===== config.mk =====
export PLATFORM = ihp-sg13g2
export DESIGN_NAME = vram_blit_flat
export DESIGN_NICKNAME = d
export VERILOG_FILES = /design/src/rtl/vram_blit_if.sv /design/src/rtl/vram_blit.sv /design/src/flat_wrapper.sv
export SDC_FILE = /design/constraint.sdc
export NUM_CORES = 1
export LEC_CHECK = 0
export BUFFER_PORTS_ARGS = -buffer_cell sg13g2_buf_1
export CORE_ASPECT_RATIO = 0.5
export CORE_UTILIZATION = 50
export CTS_BUF_LIST = sg13g2_buf_8
export DETAILED_ROUTE_END_ITERATION = 6
export PLACE_DENSITY = 0.74
export SKIP_LAST_GASP = 1
export SLEW_MARGIN = 0
export SYNTH_ARGS = -nofsm -noshare
export SYNTH_HDL_FRONTEND = slang
export SYNTH_SLANG_ARGS = --single-unit

===== constraint.sdc =====
create_clock -name clk_i -period 3.9 [get_ports clk_i]
set_clock_uncertainty 0.05 [all_clocks]
set_input_delay 0.39 -clock clk_i [delete_from_list [all_inputs] [get_ports clk_i]]
set_output_delay 0.39 -clock clk_i [all_outputs]
set_load 0.02 [all_outputs]

===== src/rtl/vram_blit_if.sv =====
// vram_blit_if: control and VRAM-port signals of the blit engine.
// master = the engine; slave = the host/arbiter/VRAM side.
interface vram_blit_if #(
  parameter int COUNT_W = 16
);
  logic               start;
  logic               mode_copy;
  logic [15:0]        src_addr;
  logic [15:0]        dst_addr;
  logic [COUNT_W-1:0] count;
  logic [15:0]        fill_value;
  logic               dir_down;
  logic               grant;
  logic               vram_req;
  logic               vram_sel;
  logic               vram_wr_en;
  logic [15:0]        vram_addr;
  logic [15:0]        vram_wdata;
  logic [15:0]        vram_rdata;
  logic               busy;
  logic               done;

  modport master (
    input  start, mode_copy, src_addr, dst_addr, count, fill_value, dir_down,
           grant, vram_rdata,
    output vram_req, vram_sel, vram_wr_en, vram_addr, vram_wdata, busy, done
  );

  modport slave (
    output start, mode_copy, src_addr, dst_addr, count, fill_value, dir_down,
           grant, vram_rdata,
    input  vram_req, vram_sel, vram_wr_en, vram_addr, vram_wdata, busy, done
  );
endinterface


===== src/rtl/vram_blit.sv =====
// vram_blit: VRAM block fill / block copy initiator behind the VRAM arbiter.
// Copy is READ -> CAPTURE -> WRITE per word (3 cycles/word); fill writes
// 1 word/cycle under continuous grant.
// Optional macro VRAM_BLIT_DECR_EN: dir_down (sampled at start) selects a
// -1 address step for src and dst; without it the step is always +1.
module vram_blit #(
  parameter int COUNT_W = 16
) (
  input  logic         clk_i,
  input  logic         reset_i,
  vram_blit_if.master  bus
);

  typedef enum logic [2:0] {
    S_IDLE, S_READ, S_CAPTURE, S_WRITE, S_FINISH
  } state_t;

  state_t             state_q, state_d;
  logic [15:0]        src_q, src_d;
  logic [15:0]        dst_q, dst_d;
  logic [COUNT_W-1:0] rem_q, rem_d;
  logic [15:0]        fill_q, fill_d;
  logic [15:0]        hold_q, hold_d;
  logic               copy_q, copy_d;
  logic [15:0]        step;

`ifdef VRAM_BLIT_DECR_EN
  logic               dir_q, dir_d;
  // All-ones is -1 modulo 2^16, so FFFF steps 0000 -> FFFF.
  assign step = dir_q ? 16'hFFFF : 16'h0001;
`else
  assign step = 16'h0001;
`endif

  // State and datapath registers; reset aborts any operation without done.
  always_ff @(posedge clk_i) begin
    if (reset_i) begin
      state_q <= S_IDLE;
      src_q   <= '0;
      dst_q   <= '0;
      rem_q   <= '0;
      fill_q  <= '0;
      hold_q  <= '0;
      copy_q  <= 1'b0;
`ifdef VRAM_BLIT_DECR_EN
      dir_q   <= 1'b0;
`endif
    end else begin
      state_q <= state_d;
      src_q   <= src_d;
      dst_q   <= dst_d;
      rem_q   <= rem_d;
      fill_q  <= fill_d;
      hold_q  <= hold_d;
      copy_q  <= copy_d;
`ifdef VRAM_BLIT_DECR_EN
      dir_q   <= dir_d;
`endif
    end
  end

  // Next-state and VRAM port drive; address/data come straight from
  // registers so they are stable across ungranted cycles.
  always_comb begin
    state_d        = state_q;
    src_d          = src_q;
    dst_d          = dst_q;
    rem_d          = rem_q;
    fill_d         = fill_q;
    hold_d         = hold_q;
    copy_d         = copy_q;
`ifdef VRAM_BLIT_DECR_EN
    dir_d          = dir_q;
`endif
    bus.vram_req   = 1'b0;
    bus.vram_wr_en = 1'b0;
    bus.vram_addr  = '0;
    bus.vram_wdata = '0;
    bus.busy       = 1'b0;
    bus.done       = 1'b0;

    unique case (state_q)
      S_IDLE: begin
        if (bus.start) begin
          src_d  = bus.src_addr;
          dst_d  = bus.dst_addr;
          rem_d  = bus.count;
          fill_d = bus.fill_value;
          copy_d = bus.mode_copy;
`ifdef VRAM_BLIT_DECR_EN
          dir_d  = bus.dir_down;
`endif
          if (bus.count == '0)   state_d = S_FINISH;
          else if (bus.mode_copy) state_d = S_READ;
          else                    state_d = S_WRITE;
        end
      end
      S_READ: begin
        bus.busy      = 1'b1;
        bus.vram_req  = 1'b1;
        bus.vram_addr = src_q;
        if (bus.grant) begin
          src_d   = src_q + step;
          state_d = S_CAPTURE;
        end
      end
      S_CAPTURE: begin
        // Read data is valid exactly this cycle; no grant required.
        bus.busy = 1'b1;
        hold_d   = bus.vram_rdata;
        state_d  = S_WRITE;
      end
      S_WRITE: begin
        bus.busy       = 1'b1;
        bus.vram_req   = 1'b1;
        bus.vram_wr_en = 1'b1;
        bus.vram_addr  = dst_q;
        bus.vram_wdata = copy_q ? hold_q : fill_q;
        if (bus.grant) begin
          dst_d = dst_q + step;
          rem_d = rem_q - 1'b1;
          if (rem_q == COUNT_W'(1)) state_d = S_FINISH;
          else if (copy_q)          state_d = S_READ;
        end
      end
      S_FINISH: begin
        bus.done = 1'b1;
        state_d  = S_IDLE;
      end
      default: state_d = S_IDLE;
    endcase
  end

  assign bus.vram_sel = bus.vram_req & bus.grant;

endmodule

===== src/flat_wrapper.sv =====
// flat-port wrapper written by rule: the top's interface ports become plain ports
module vram_blit_flat 
#(
  parameter int COUNT_W = 16
)
  (clk_i, reset_i, bus_start, bus_mode_copy, bus_src_addr, bus_dst_addr, bus_count, bus_fill_value, bus_dir_down, bus_grant, bus_vram_rdata, bus_vram_req, bus_vram_sel, bus_vram_wr_en, bus_vram_addr, bus_vram_wdata, bus_busy, bus_done);
  vram_blit_if #(.COUNT_W(COUNT_W)) bus_i ();
  input  logic clk_i;
  input  logic reset_i;
  input wire logic [$bits(bus_i.start)-1:0] bus_start;
  input wire logic [$bits(bus_i.mode_copy)-1:0] bus_mode_copy;
  input wire logic [$bits(bus_i.src_addr)-1:0] bus_src_addr;
  input wire logic [$bits(bus_i.dst_addr)-1:0] bus_dst_addr;
  input wire logic [$bits(bus_i.count)-1:0] bus_count;
  input wire logic [$bits(bus_i.fill_value)-1:0] bus_fill_value;
  input wire logic [$bits(bus_i.dir_down)-1:0] bus_dir_down;
  input wire logic [$bits(bus_i.grant)-1:0] bus_grant;
  input wire logic [$bits(bus_i.vram_rdata)-1:0] bus_vram_rdata;
  output wire logic [$bits(bus_i.vram_req)-1:0] bus_vram_req;
  output wire logic [$bits(bus_i.vram_sel)-1:0] bus_vram_sel;
  output wire logic [$bits(bus_i.vram_wr_en)-1:0] bus_vram_wr_en;
  output wire logic [$bits(bus_i.vram_addr)-1:0] bus_vram_addr;
  output wire logic [$bits(bus_i.vram_wdata)-1:0] bus_vram_wdata;
  output wire logic [$bits(bus_i.busy)-1:0] bus_busy;
  output wire logic [$bits(bus_i.done)-1:0] bus_done;
  assign bus_i.start = bus_start;
  assign bus_i.mode_copy = bus_mode_copy;
  assign bus_i.src_addr = bus_src_addr;
  assign bus_i.dst_addr = bus_dst_addr;
  assign bus_i.count = bus_count;
  assign bus_i.fill_value = bus_fill_value;
  assign bus_i.dir_down = bus_dir_down;
  assign bus_i.grant = bus_grant;
  assign bus_i.vram_rdata = bus_vram_rdata;
  assign bus_vram_req = bus_i.vram_req;
  assign bus_vram_sel = bus_i.vram_sel;
  assign bus_vram_wr_en = bus_i.vram_wr_en;
  assign bus_vram_addr = bus_i.vram_addr;
  assign bus_vram_wdata = bus_i.vram_wdata;
  assign bus_busy = bus_i.busy;
  assign bus_done = bus_i.done;
  vram_blit #(.COUNT_W(COUNT_W)) u_core (.clk_i(clk_i), .reset_i(reset_i), .bus(bus_i));
endmodule

==> results of run 1 <==
tightest hold or removal path, delay by kind of cell (launching register included):
| family | cells | cell delay [ns] |
|---|---|---|
| compound gates | 1 | 0.05 |
| flops | 1 | 0.17 |
| simple gates | 1 | 0.04 |
kinds of logic after synthesis:
| group | Yosys count | share of synthesized area |
|---|---|---|
| flip-flops | 84 | 0.411 |
| AND/OR/NAND/NOR | 332 | 0.289 |
| XOR/XNOR | 1 | 0.00145 |
| buffers and inverters | 93 | 0.0727 |
| AO/OA/AOI/OAI | 212 | 0.205 |
| multiplexers | 11 | 0.0200 |
| other | 1 | 0.000725 |
routing by layer:
metal,vias up,global-route usage,share of wire
Metal1,2964,-,-
Metal2,2547,0.247,0.52
Metal3,161,0.152,0.44
Metal4,6,0.00114,0.038
Metal5,-,0,0.0014
flip-flops by register name, summed over array words and instances, names as in the netlist:
signal / cells
u_core.state_q: 3
u_core.dst_q: 16
u_core.rem_q: 16
u_core.hold_q: 16
u_core.src_q: 16
u_core.fill_q: 16
u_core.copy_q: 1
layout make-up:
class / instances / area share
flip-flops and latches: 84 / 0.347
repair buffers: 191 / 0.117
tie cells: 84 / 0.0515
clock buffers: 17 / 0.0338
clock inverters: 12 / 0.00551
inverters: 21 / 0.00965
multi-input cells: 556 / 0.435
power breakdown:
| part | internal (mW) | total [mW] | switching (mW) |
|---|---|---|---|
| sequential | 1.27 | 1.33 | 0.0537 |
| clock | 0.327 | 0.568 | 0.240 |
| combinational | 0.154 | 0.412 | 0.257 |
| total | 1.75 | 2.31 | 0.551 |
synth_stat cells:
cell | count | area (um2)
nand2_1 | 146 | 1060
a21oi_1 | 121 | 1100
dfrbpq_1 | 84 | 4120
buf_1 | 50 | 363
o21ai_1 | 50 | 454
nor2_1 | 41 | 298
nand2b_1 | 30 | 272
and2_1 | 23 | 209
inv_1 | 21 | 114
a22oi_1 | 19 | 206
nor4_1 | 19 | 207
nand3_1 | 18 | 163
buf_2 | 16 | 145
a21o_1 | 14 | 178
mux2_1 | 11 | 200
nor3_1 | 11 | 99.8
nand4_1 | 9 | 98.0
a221oi_1 | 8 | 116
and4_1 | 8 | 116
and3_1 | 7 | 88.9
buf_4 | 4 | 58.1
nand3b_1 | 4 | 50.8
nor2b_1 | 4 | 36.3
or4_1 | 4 | 58.1
nor4_2 | 3 | 65.3
buf_8 | 2 | 47.2
nor3_2 | 2 | 32.7
or3_1 | 2 | 25.4
or2_1 | 1 | 9.07
tiehi | 1 | 7.26
xor2_1 | 1 | 14.5
how the worst min path moves through the flow:
stage	start	cells past startpoint	endpoint	slack (ns)
final	u_core.hold_q[0]	2	u_core.hold_q[0]	0.25
after CTS	u_core.hold_q[3]	2	u_core.hold_q[3]	0.25
after global routing	bus_fill_value[7]	3	u_core.fill_q[7]	0.25
after floorplan	u_core.hold_q[0]	2	u_core.hold_q[0]	0.23
after detailed placement	u_core.hold_q[10]	2	u_core.hold_q[10]	0.24
after global placement	u_core.hold_q[15]	2	u_core.hold_q[15]	0.24
==> metrics.md, run 1 <==
| Metric | Value |
|---|---|
| Post-Route Setup TNS | 0 ns |
| Worst EP arrival | 1.58 ns |
| Design Area, Final | 11800 um2 |
| Tcrit/Tclk final | 0.518 |
| Standard-cell rows | 26 |
| Seq/Total Area, Yosys | 0.411 |
| Placeable core region | 19600 um2 |
| Fin nets | 1041 |
| Vias per inst | 5.88 |
| Max-fanout violation count | 1 |
| CTS H-tree depth | 4 |
| Critical path endpoint | bus_vram_addr[7] |
| Commonest cells after routing, fill and taps aside | buf_1, nand2_1, a21oi_1, dfrbpq_1, tiehi |
| Cts bufs inserted | 17 |
| Area Growth Syn to Fin | 18.4% |
| TAP cells | 0 |
| Master cell of the clock root buffer | buf_8 |
| CTS tree | built |
| Overflow left after global routing | 0 |
| Vias | 5678 |
| DRC violations left | 0 |
| Critical Path, Cell by Cell | buf_1 > nand2b_1 > buf_1 > buf_1 > buf_1 > a21oi_1 > buf_1 |
| RSZ-0062 raised after global routing | no |
| Final hold violations | 0 |
| Hold_buf cts | 0 |
| Final hold slack | 0.247 ns |
| Tmin final | 2.02 ns |
| Crit path depth | 7 |
| Maximum VDD drop | 4240 uV |
| Metal4 Wirelength | 873 um |
| Combined flip-flop and latch cell area | 4120 um2 |
| Crit end category | output port |
| Clock Sinks | 84 |
| Worst reg2reg setup slack | 2.07 ns |
| Overall power | 2.31 mW |
| Largest fanout on the critical path | 8 |
| Vias in the first global route | 5723 |
| Slowest cell on crit path | nand2b_1 |
| WL final | 22.8 mm |
| Die height | 135 um |
| Starting Density | 0.510 |
| Input/output buffers | 121 |
| Status | complete, but fails checks |
| Fin. max-slew vios | 0 |
| DRT iter0 DRCs | 339 |
| Hold/Removal Path Class | flop to flop |
| Share of layout cells above drive strength 1 | 0.0228 |
| TritonRoute pass-1 iters | 5 |
| Synthesized flop and latch total | 84 |
| Metal3 routed WL | 10.0 mm |
| Area after DPL | 11400 um2 |
| Critical Path Max Stage Delay | 0.23 ns |
| Failing checks | max-fanout violations |
| Critical Setup Path Class | flop to output port |
| Pwr Density | 195 nW/um2 |
| Most common cell after layout, fill and taps aside | buf_1 |
| Post-route insts no fill | 965 |
| Syn Std Cell Area | 10000 um2 |
| Slew HR | 0.843 |
| Place WS | 2.06 ns |
| CP delay by family, top | buffers and inverters |
| Post-CTS Setup Bufs | 0 |
| Largest net degree at the start of global routing | 17 |
| CTS max path bufs | 2 |
| Reg2Reg Depth | 10 |
| Area of the multi-input gates | 5150 um2 |
| HPWL after DPL | 18.3 mm |
| Ant diodes | 0 |
| Leak pwr | 520 nW |
| Antenna violations before repair | 0 |
| Die X | 235 um |
| Data required, critical path | 3.46 ns |
| Gpl congestion | 0.531 |
| CP startpoint kind | flop |
| Worst skew pair latency | 0.23 ns |
| Routed Antenna Nets | 0 |
| Most common cell on crit path | buf_1 |
| CP startpoint | u_core.state_q[0] |
| Setup Viol. Count Final | 0 |
| Worst Path Buf+Inv | 5 |
| Gate count after technology mapping | 734 |
| IO Count | 123 |
| Synthesis Warnings | 1 |
| Metal2 wire length | 11.9 mm |
| Reg-to-Reg End | u_core.dst_q[6] |
| Worst Max-Slew Pin Slew | 0.394 ns |
| Placed Cells incl. Taps | 936 |
| Max cap viols | 0 |
| Resize count post-CTS | 0 |
| First-pass GRT wire length | 36.2 mm |
| DIE AREA | 31700 um2 |
| Max Freq | 495 MHz |
| Clock transition at the registers of the reported paths | 0.03 ns |
| Final WS setup | 1.88 ns |
| Worst r2r src | u_core.state_q[1] |
| Final Core Density | 0.604 |
| Filler Cell Count | 1137 |
| Routed length per instance | 23.6 um |
| Yosys cell types | 31 |
| Tot GR Track Use | 0.0970 |
| Avg Cell Area, Syn | 13.6 um2 |
No activity file was read; power rests on OpenSTA's default activity.
==> run 2, diff against run 1 <==
==> constraint.sdc (replaced) <==
create_clock -name clk_i -period 1.9 [get_ports clk_i]
set_clock_uncertainty 0.05 [all_clocks]
set_input_delay 0.19 -clock clk_i [delete_from_list [all_inputs] [get_ports clk_i]]
set_output_delay 0.19 -clock clk_i [all_outputs]
set_load 0.02 [all_outputs]
==> run 2 against run 1 <==
  * The run still ends with max-fanout violations unresolved
  * Sequential cell count did not move
  * Utilization grew 0.40 points
  * Sequential power rose by 110%
  * Clock power is 110% higher
  * Critical path type unchanged
==> metrics.md, run 2 (synthesized netlist as in run 1, its figures left out) <==
| Metric | Value |
|---|---|
| Metal4 Wirelength | 901 um |
| Worst Max-Slew Pin Slew | 0.386 ns |
| Most common cell on crit path | buf_1 |
| DIE AREA | 31700 um2 |
| CP delay by family, top | buffers and inverters |
| Master cell of the clock root buffer | buf_8 |
| Placed Cells incl. Taps | 944 |
| Tot GR Track Use | 0.0977 |
| Filler Cell Count | 1087 |
| Largest fanout on the critical path | 8 |
| CTS tree | built |
| Slowest cell on crit path | nor2_1 |
| Tmin final | 1.74 ns |
| DRT iter0 DRCs | 465 |
| TAP cells | 0 |
| Max-fanout violation count | 1 |
| Worst skew pair latency | 0.23 ns |
| Vias in the first global route | 5738 |
| Largest net degree at the start of global routing | 17 |
| Tcrit/Tclk final | 0.916 |
| HPWL after DPL | 18.6 mm |
| Worst Path Buf+Inv | 4 |
| Critical Path Max Stage Delay | 0.32 ns |
| IO Count | 123 |
| Hold_buf cts | 0 |
| Most common cell after layout, fill and taps aside | buf_1 |
| Placeable core region | 19600 um2 |
| Failing checks | max-fanout violations |
| Vias | 5734 |
| Final hold violations | 0 |
| Clock Sinks | 84 |
| Die X | 235 um |
| Ant diodes | 0 |
| CP startpoint kind | flop |
| Routed length per instance | 23.9 um |
| Leak pwr | 525 nW |
| Commonest cells after routing, fill and taps aside | buf_1, nand2_1, a21oi_1, dfrbpq_1, tiehi |
| Worst r2r src | u_core.state_q[1] |
| Slew HR | 0.846 |
| Post-route insts no fill | 973 |
| First-pass GRT wire length | 36.7 mm |
| Reg-to-Reg End | u_core.rem_q[8] |
| Hold/Removal Path Class | primary input to flop |
| Metal3 routed WL | 10.3 mm |
| Overall power | 4.77 mW |
| Post-Route Setup TNS | 0 ns |
| Routed Antenna Nets | 0 |
| Setup Viol. Count Final | 0 |
| Standard-cell rows | 26 |
| RSZ-0062 raised after global routing | no |
| Final Core Density | 0.608 |
| Hold Startpoint | bus_fill_value[14] |
| WHS Endpoint | u_core.fill_q[14] |
| Worst reg2reg setup slack | 0.31 ns |
| Critical Path, Cell by Cell | buf_1 > nand2b_1 > buf_1 > nor2_1 > a22oi_1 > inv_1 > buf_1 |
| Die height | 135 um |
| Area Growth Syn to Fin | 19.2% |
| Starting Density | 0.510 |
| Post-CTS Setup Bufs | 0 |
| Design Area, Final | 11900 um2 |
| Antenna violations before repair | 0 |
| Hold depth | 3 |
| Fin. max-slew vios | 0 |
| CTS H-tree depth | 4 |
| Max Freq | 575 MHz |
| Data required, critical path | 1.66 ns |
| Area after DPL | 11500 um2 |
| Fin nets | 1049 |
| Maximum VDD drop | 6750 uV |
| Worst EP arrival | 1.50 ns |
| Critical Setup Path Class | flop to output port |
| Input/output buffers | 121 |
| Vias per inst | 5.89 |
| Overflow left after global routing | 0 |
| WL final | 23.2 mm |
| Resize count post-CTS | 0 |
| Share of layout cells above drive strength 1 | 0.0257 |
| Metal2 wire length | 12.0 mm |
| DRC violations left | 0 |
| Cts bufs inserted | 17 |
| Clock transition at the registers of the reported paths | 0.03 ns |
| Crit end category | output port |
| Pwr Density | 400 nW/um2 |
| CTS max path bufs | 2 |
| Max cap viols | 0 |
| Status | complete, but fails checks |
| Reg2Reg Depth | 9 |
| TritonRoute pass-1 iters | 4 |
| Gpl congestion | 0.532 |
## run 2: cell types whose count changed in the layout (fill, tap and decap cells not counted), sizes merged
cell	previous run	this run
buf	208	216
## run 2: per-stage QoR
stage | hold WS (ns) | worst slack [ns]
after floorplan | 0.228 | 0.624
after global placement | 0.238 | 0.380
after detailed placement | 0.240 | 0.318
after CTS | 0.0582 | 0.150
after global routing | 0.0488 | 0.0235
final | 0.0776 | 0.159
## run 2: worst min-delay path: cells and delay by family
family                 cells  cell delay [ns]
AO/OA/AOI/OAI              1             0.05
AND/OR/NAND/NOR            1             0.03
buffers and inverters      1             0.05
## run 2: area by class of cell
class	count	area (um2)	area share
multi-input combinational	556	5150	0.432
sequential	84	4120	0.345
timing repair buffer	199	1460	0.123
tie	84	610	0.0511
clock buffer	17	401	0.0336
inverter	21	114	0.00959
clock inverter	12	65.3	0.00548
## run 2: how the worst max path moves through the flow
stage	from	to	slack, ns	cells past startpoint
after floorplan	u_core.rem_q[0]	u_core.rem_q[13]	0.62	6
after global placement	u_core.state_q[1]	u_core.rem_q[3]	0.38	8
after detailed placement	u_core.state_q[1]	u_core.rem_q[8]	0.32	9
after CTS	u_core.state_q[0]	bus_vram_addr[15]	0.15	7
after global routing	u_core.state_q[1]	bus_vram_wdata[13]	0.02	6
final	u_core.state_q[0]	bus_vram_addr[15]	0.16	7
## run 2: report_power, final
part / internal (mW) / switching [mW] / total [mW]
Clock: 0.671 / 0.508 / 1.18
Sequential: 2.61 / 0.114 / 2.73
Combinational: 0.329 / 0.532 / 0.861
Total: 3.61 / 1.15 / 4.77
## run 2: routing by layer
metal,vias to the layer above,part of all wire,global-route usage
Metal1,2983,-,-
Metal2,2566,0.52,0.249
Metal3,179,0.44,0.153
Metal4,6,0.039,0.000997
Metal5,-,0.0021,0
==> run 3, diff against run 2 <==
--- a/config.mk
+++ b/config.mk
@@ -10,7 +10,7 @@
 export CORE_UTILIZATION = 50
 export CTS_BUF_LIST = sg13g2_buf_8
 export DETAILED_ROUTE_END_ITERATION = 6
-export PLACE_DENSITY = 0.74
+export PLACE_DENSITY_LB_ADDON = 0.08
 export SKIP_LAST_GASP = 1
 export SLEW_MARGIN = 0
 export SYNTH_ARGS = -nofsm -noshare
==> run 3 against run 2 <==
  * The run still ends with max-fanout violations unresolved
  * Maximum frequency grew 1.6%
  * Design area about the same
  * Routed wire length decreased by 1.2%
  * Critical path type unchanged
  * Count of clock-buffer cells in the layout unchanged
  * Utilization decreased by 0.055 points
  * Largest power group unchanged
==> metrics.md, run 3 (synthesized netlist as in run 1, its figures left out) <==
| Metric | Value |
|---|---|
| Ant diodes | 0 |
| Most common cell after layout, fill and taps aside | buf_1 |
| CTS H-tree depth | 4 |
| Largest fanout on the critical path | 7 |
| Die height | 135 um |
| Worst skew pair latency | 0.23 ns |
| Clock network power share | 0.248 |
| Hold depth | 3 |
| Placed Cells incl. Taps | 943 |
| Slew HR | 0.856 |
| Vias in the first global route | 5758 |
| Post-route insts no fill | 972 |
| Placeable core region | 19600 um2 |
| IO Count | 123 |
| Switching power | 1.14 mW |
| Hold Startpoint | bus_fill_value[3] |
| Critical Path Max Stage Delay | 0.31 ns |
| DRT iter0 DRCs | 386 |
| Post-CTS Setup Bufs | 0 |
| Tot GR Track Use | 0.0968 |
| Combinational Power Share | 0.178 |
| DIE AREA | 31700 um2 |
| Hold_buf cts | 0 |
| Hold/Removal Path Class | primary input to flop |
| Failing checks | max-fanout violations |
| Commonest cells after routing, fill and taps aside | buf_1, nand2_1, a21oi_1, dfrbpq_1, tiehi |
| Starting Density | 0.510 |
| Die X | 235 um |
| Input/output buffers | 121 |
| Antenna violations before repair | 0 |
| Crit end category | output port |
| Standard-cell rows | 26 |
| CTS tree | built |
| Area Growth Syn to Fin | 19.1% |
| First-pass GRT wire length | 36.2 mm |
| CTS max path bufs | 2 |
| RSZ-0062 raised after global routing | no |
| Overall power | 4.75 mW |
| Maximum VDD drop | 13200 uV |
| DRC violations left | 0 |
| TritonRoute pass-1 iters | 5 |
| Status | complete, but fails checks |
| Leak pwr | 513 nW |
| WHS Endpoint | u_core.fill_q[3] |
| Final hold violations | 0 |
| Internal power | 3.61 mW |
| Share of layout cells above drive strength 1 | 0.0257 |
| Reg2Reg Depth | 8 |
| Final hold slack | 0.0724 ns |
| HPWL after DPL | 18.4 mm |
| Max cap viols | 0 |
| Routed length per instance | 23.6 um |
| Tmin final | 1.71 ns |
| WL final | 22.9 mm |
| Fin. max-slew vios | 0 |
| Overflow left after global routing | 0 |
| Resize count post-CTS | 0 |
| Tcrit/Tclk final | 0.901 |
| Cts bufs inserted | 17 |
| Worst Max-Slew Pin Slew | 0.361 ns |
| Largest net degree at the start of global routing | 17 |
| Worst r2r src | u_core.state_q[1] |
| CP startpoint kind | flop |
| Critical Setup Path Class | flop to output port |
| Fin nets | 1048 |
| Post-Route Setup TNS | 0 ns |
| Routed Antenna Nets | 0 |
| Pwr Density | 399 nW/um2 |
| Worst reg2reg setup slack | 0.29 ns |
| TAP cells | 0 |
| Most common cell on crit path | buf_1 |
| Slowest cell on crit path | nor2_1 |
| Data required, critical path | 1.66 ns |
| Clock transition at the registers of the reported paths | 0.03 ns |
| Switching part of the total | 0.240 |
| Reg power frac | 0.574 |
| Critical Path, Cell by Cell | buf_1 > nand2b_1 > buf_1 > nor2_1 > a22oi_1 > inv_1 > buf_1 |
| Master cell of the clock root buffer | buf_8 |
| Setup Viol. Count Final | 0 |
| Gpl congestion | 0.528 |
| Reg-to-Reg End | u_core.src_q[9] |
| Max-fanout violation count | 1 |
| Vias per inst | 5.89 |
| Clock Sinks | 84 |
| Max Freq | 584 MHz |
| Worst EP arrival | 1.47 ns |
| Vias | 5722 |
-- run 3: cell count changes in the layout (fill, tap and decap cells not counted) --
cell / change
buf_4: +2
buf_1: -1
buf_2: -1
buf_8: -1
-- run 3: metal layers --
layer   wire length (um)  track usage
Metal2             11600        0.239
Metal3             10300        0.158
Metal4               869            0
Metal5                85            0
-- run 3: final cells by class --
type	count	area, um2
clock buffers	17	401
clock inverters	12	65.3
fillers	1144	7710
inverters	21	114
multi-input cells	556	5150
flip-flops and latches	84	4120
tie cells	84	610
repair buffers	198	1450
-- run 3: through the flow --
stage               area (um2)  worst slack [ns]  utilization
floorplan                10600             0.624            -
global placement         11400             0.360        0.583
detailed placement       11400             0.309        0.583
CTS                      11900             0.189        0.607
global route             11900            0.0409        0.607
finish                   11900             0.187        0.607
-- run 3: worst max path at each step --
| stage | slack [ns] | cells past startpoint | from | end |
|---|---|---|---|---|
| after floorplan | 0.62 | 6 | u_core.rem_q[0] | u_core.rem_q[13] |
| after global placement | 0.36 | 8 | u_core.state_q[1] | u_core.src_q[14] |
| after detailed placement | 0.31 | 8 | u_core.state_q[1] | u_core.src_q[9] |
| after CTS | 0.19 | 7 | u_core.state_q[0] | bus_vram_addr[15] |
| after global routing | 0.04 | 7 | u_core.state_q[1] | bus_vram_addr[8] |
| final | 0.19 | 7 | u_core.state_q[0] | bus_vram_addr[15] |
-- run 3: power by group through the flow --
stage | Clock, mW | Combinational (mW) | Sequential (mW)
4_1_cts | 1.21 | 0.840 | 2.73
2_1_floorplan | 0 | 0.648 | 2.69
6_report | 1.18 | 0.847 | 2.73
3_3_place_gp | 0 | 0.823 | 2.75
3_5_place_dp | 0 | 0.836 | 2.75
5_1_grt | 1.29 | 0.949 | 2.75
-- run 3: critical path: cells and delay by family (launching register included) --
family | cells | cell delay [ns]
AND/OR/NAND/NOR | 2 | 0.41
buffers and inverters | 4 | 0.45
flip-flops | 1 | 0.23
AO/OA/AOI/OAI | 1 | 0.16
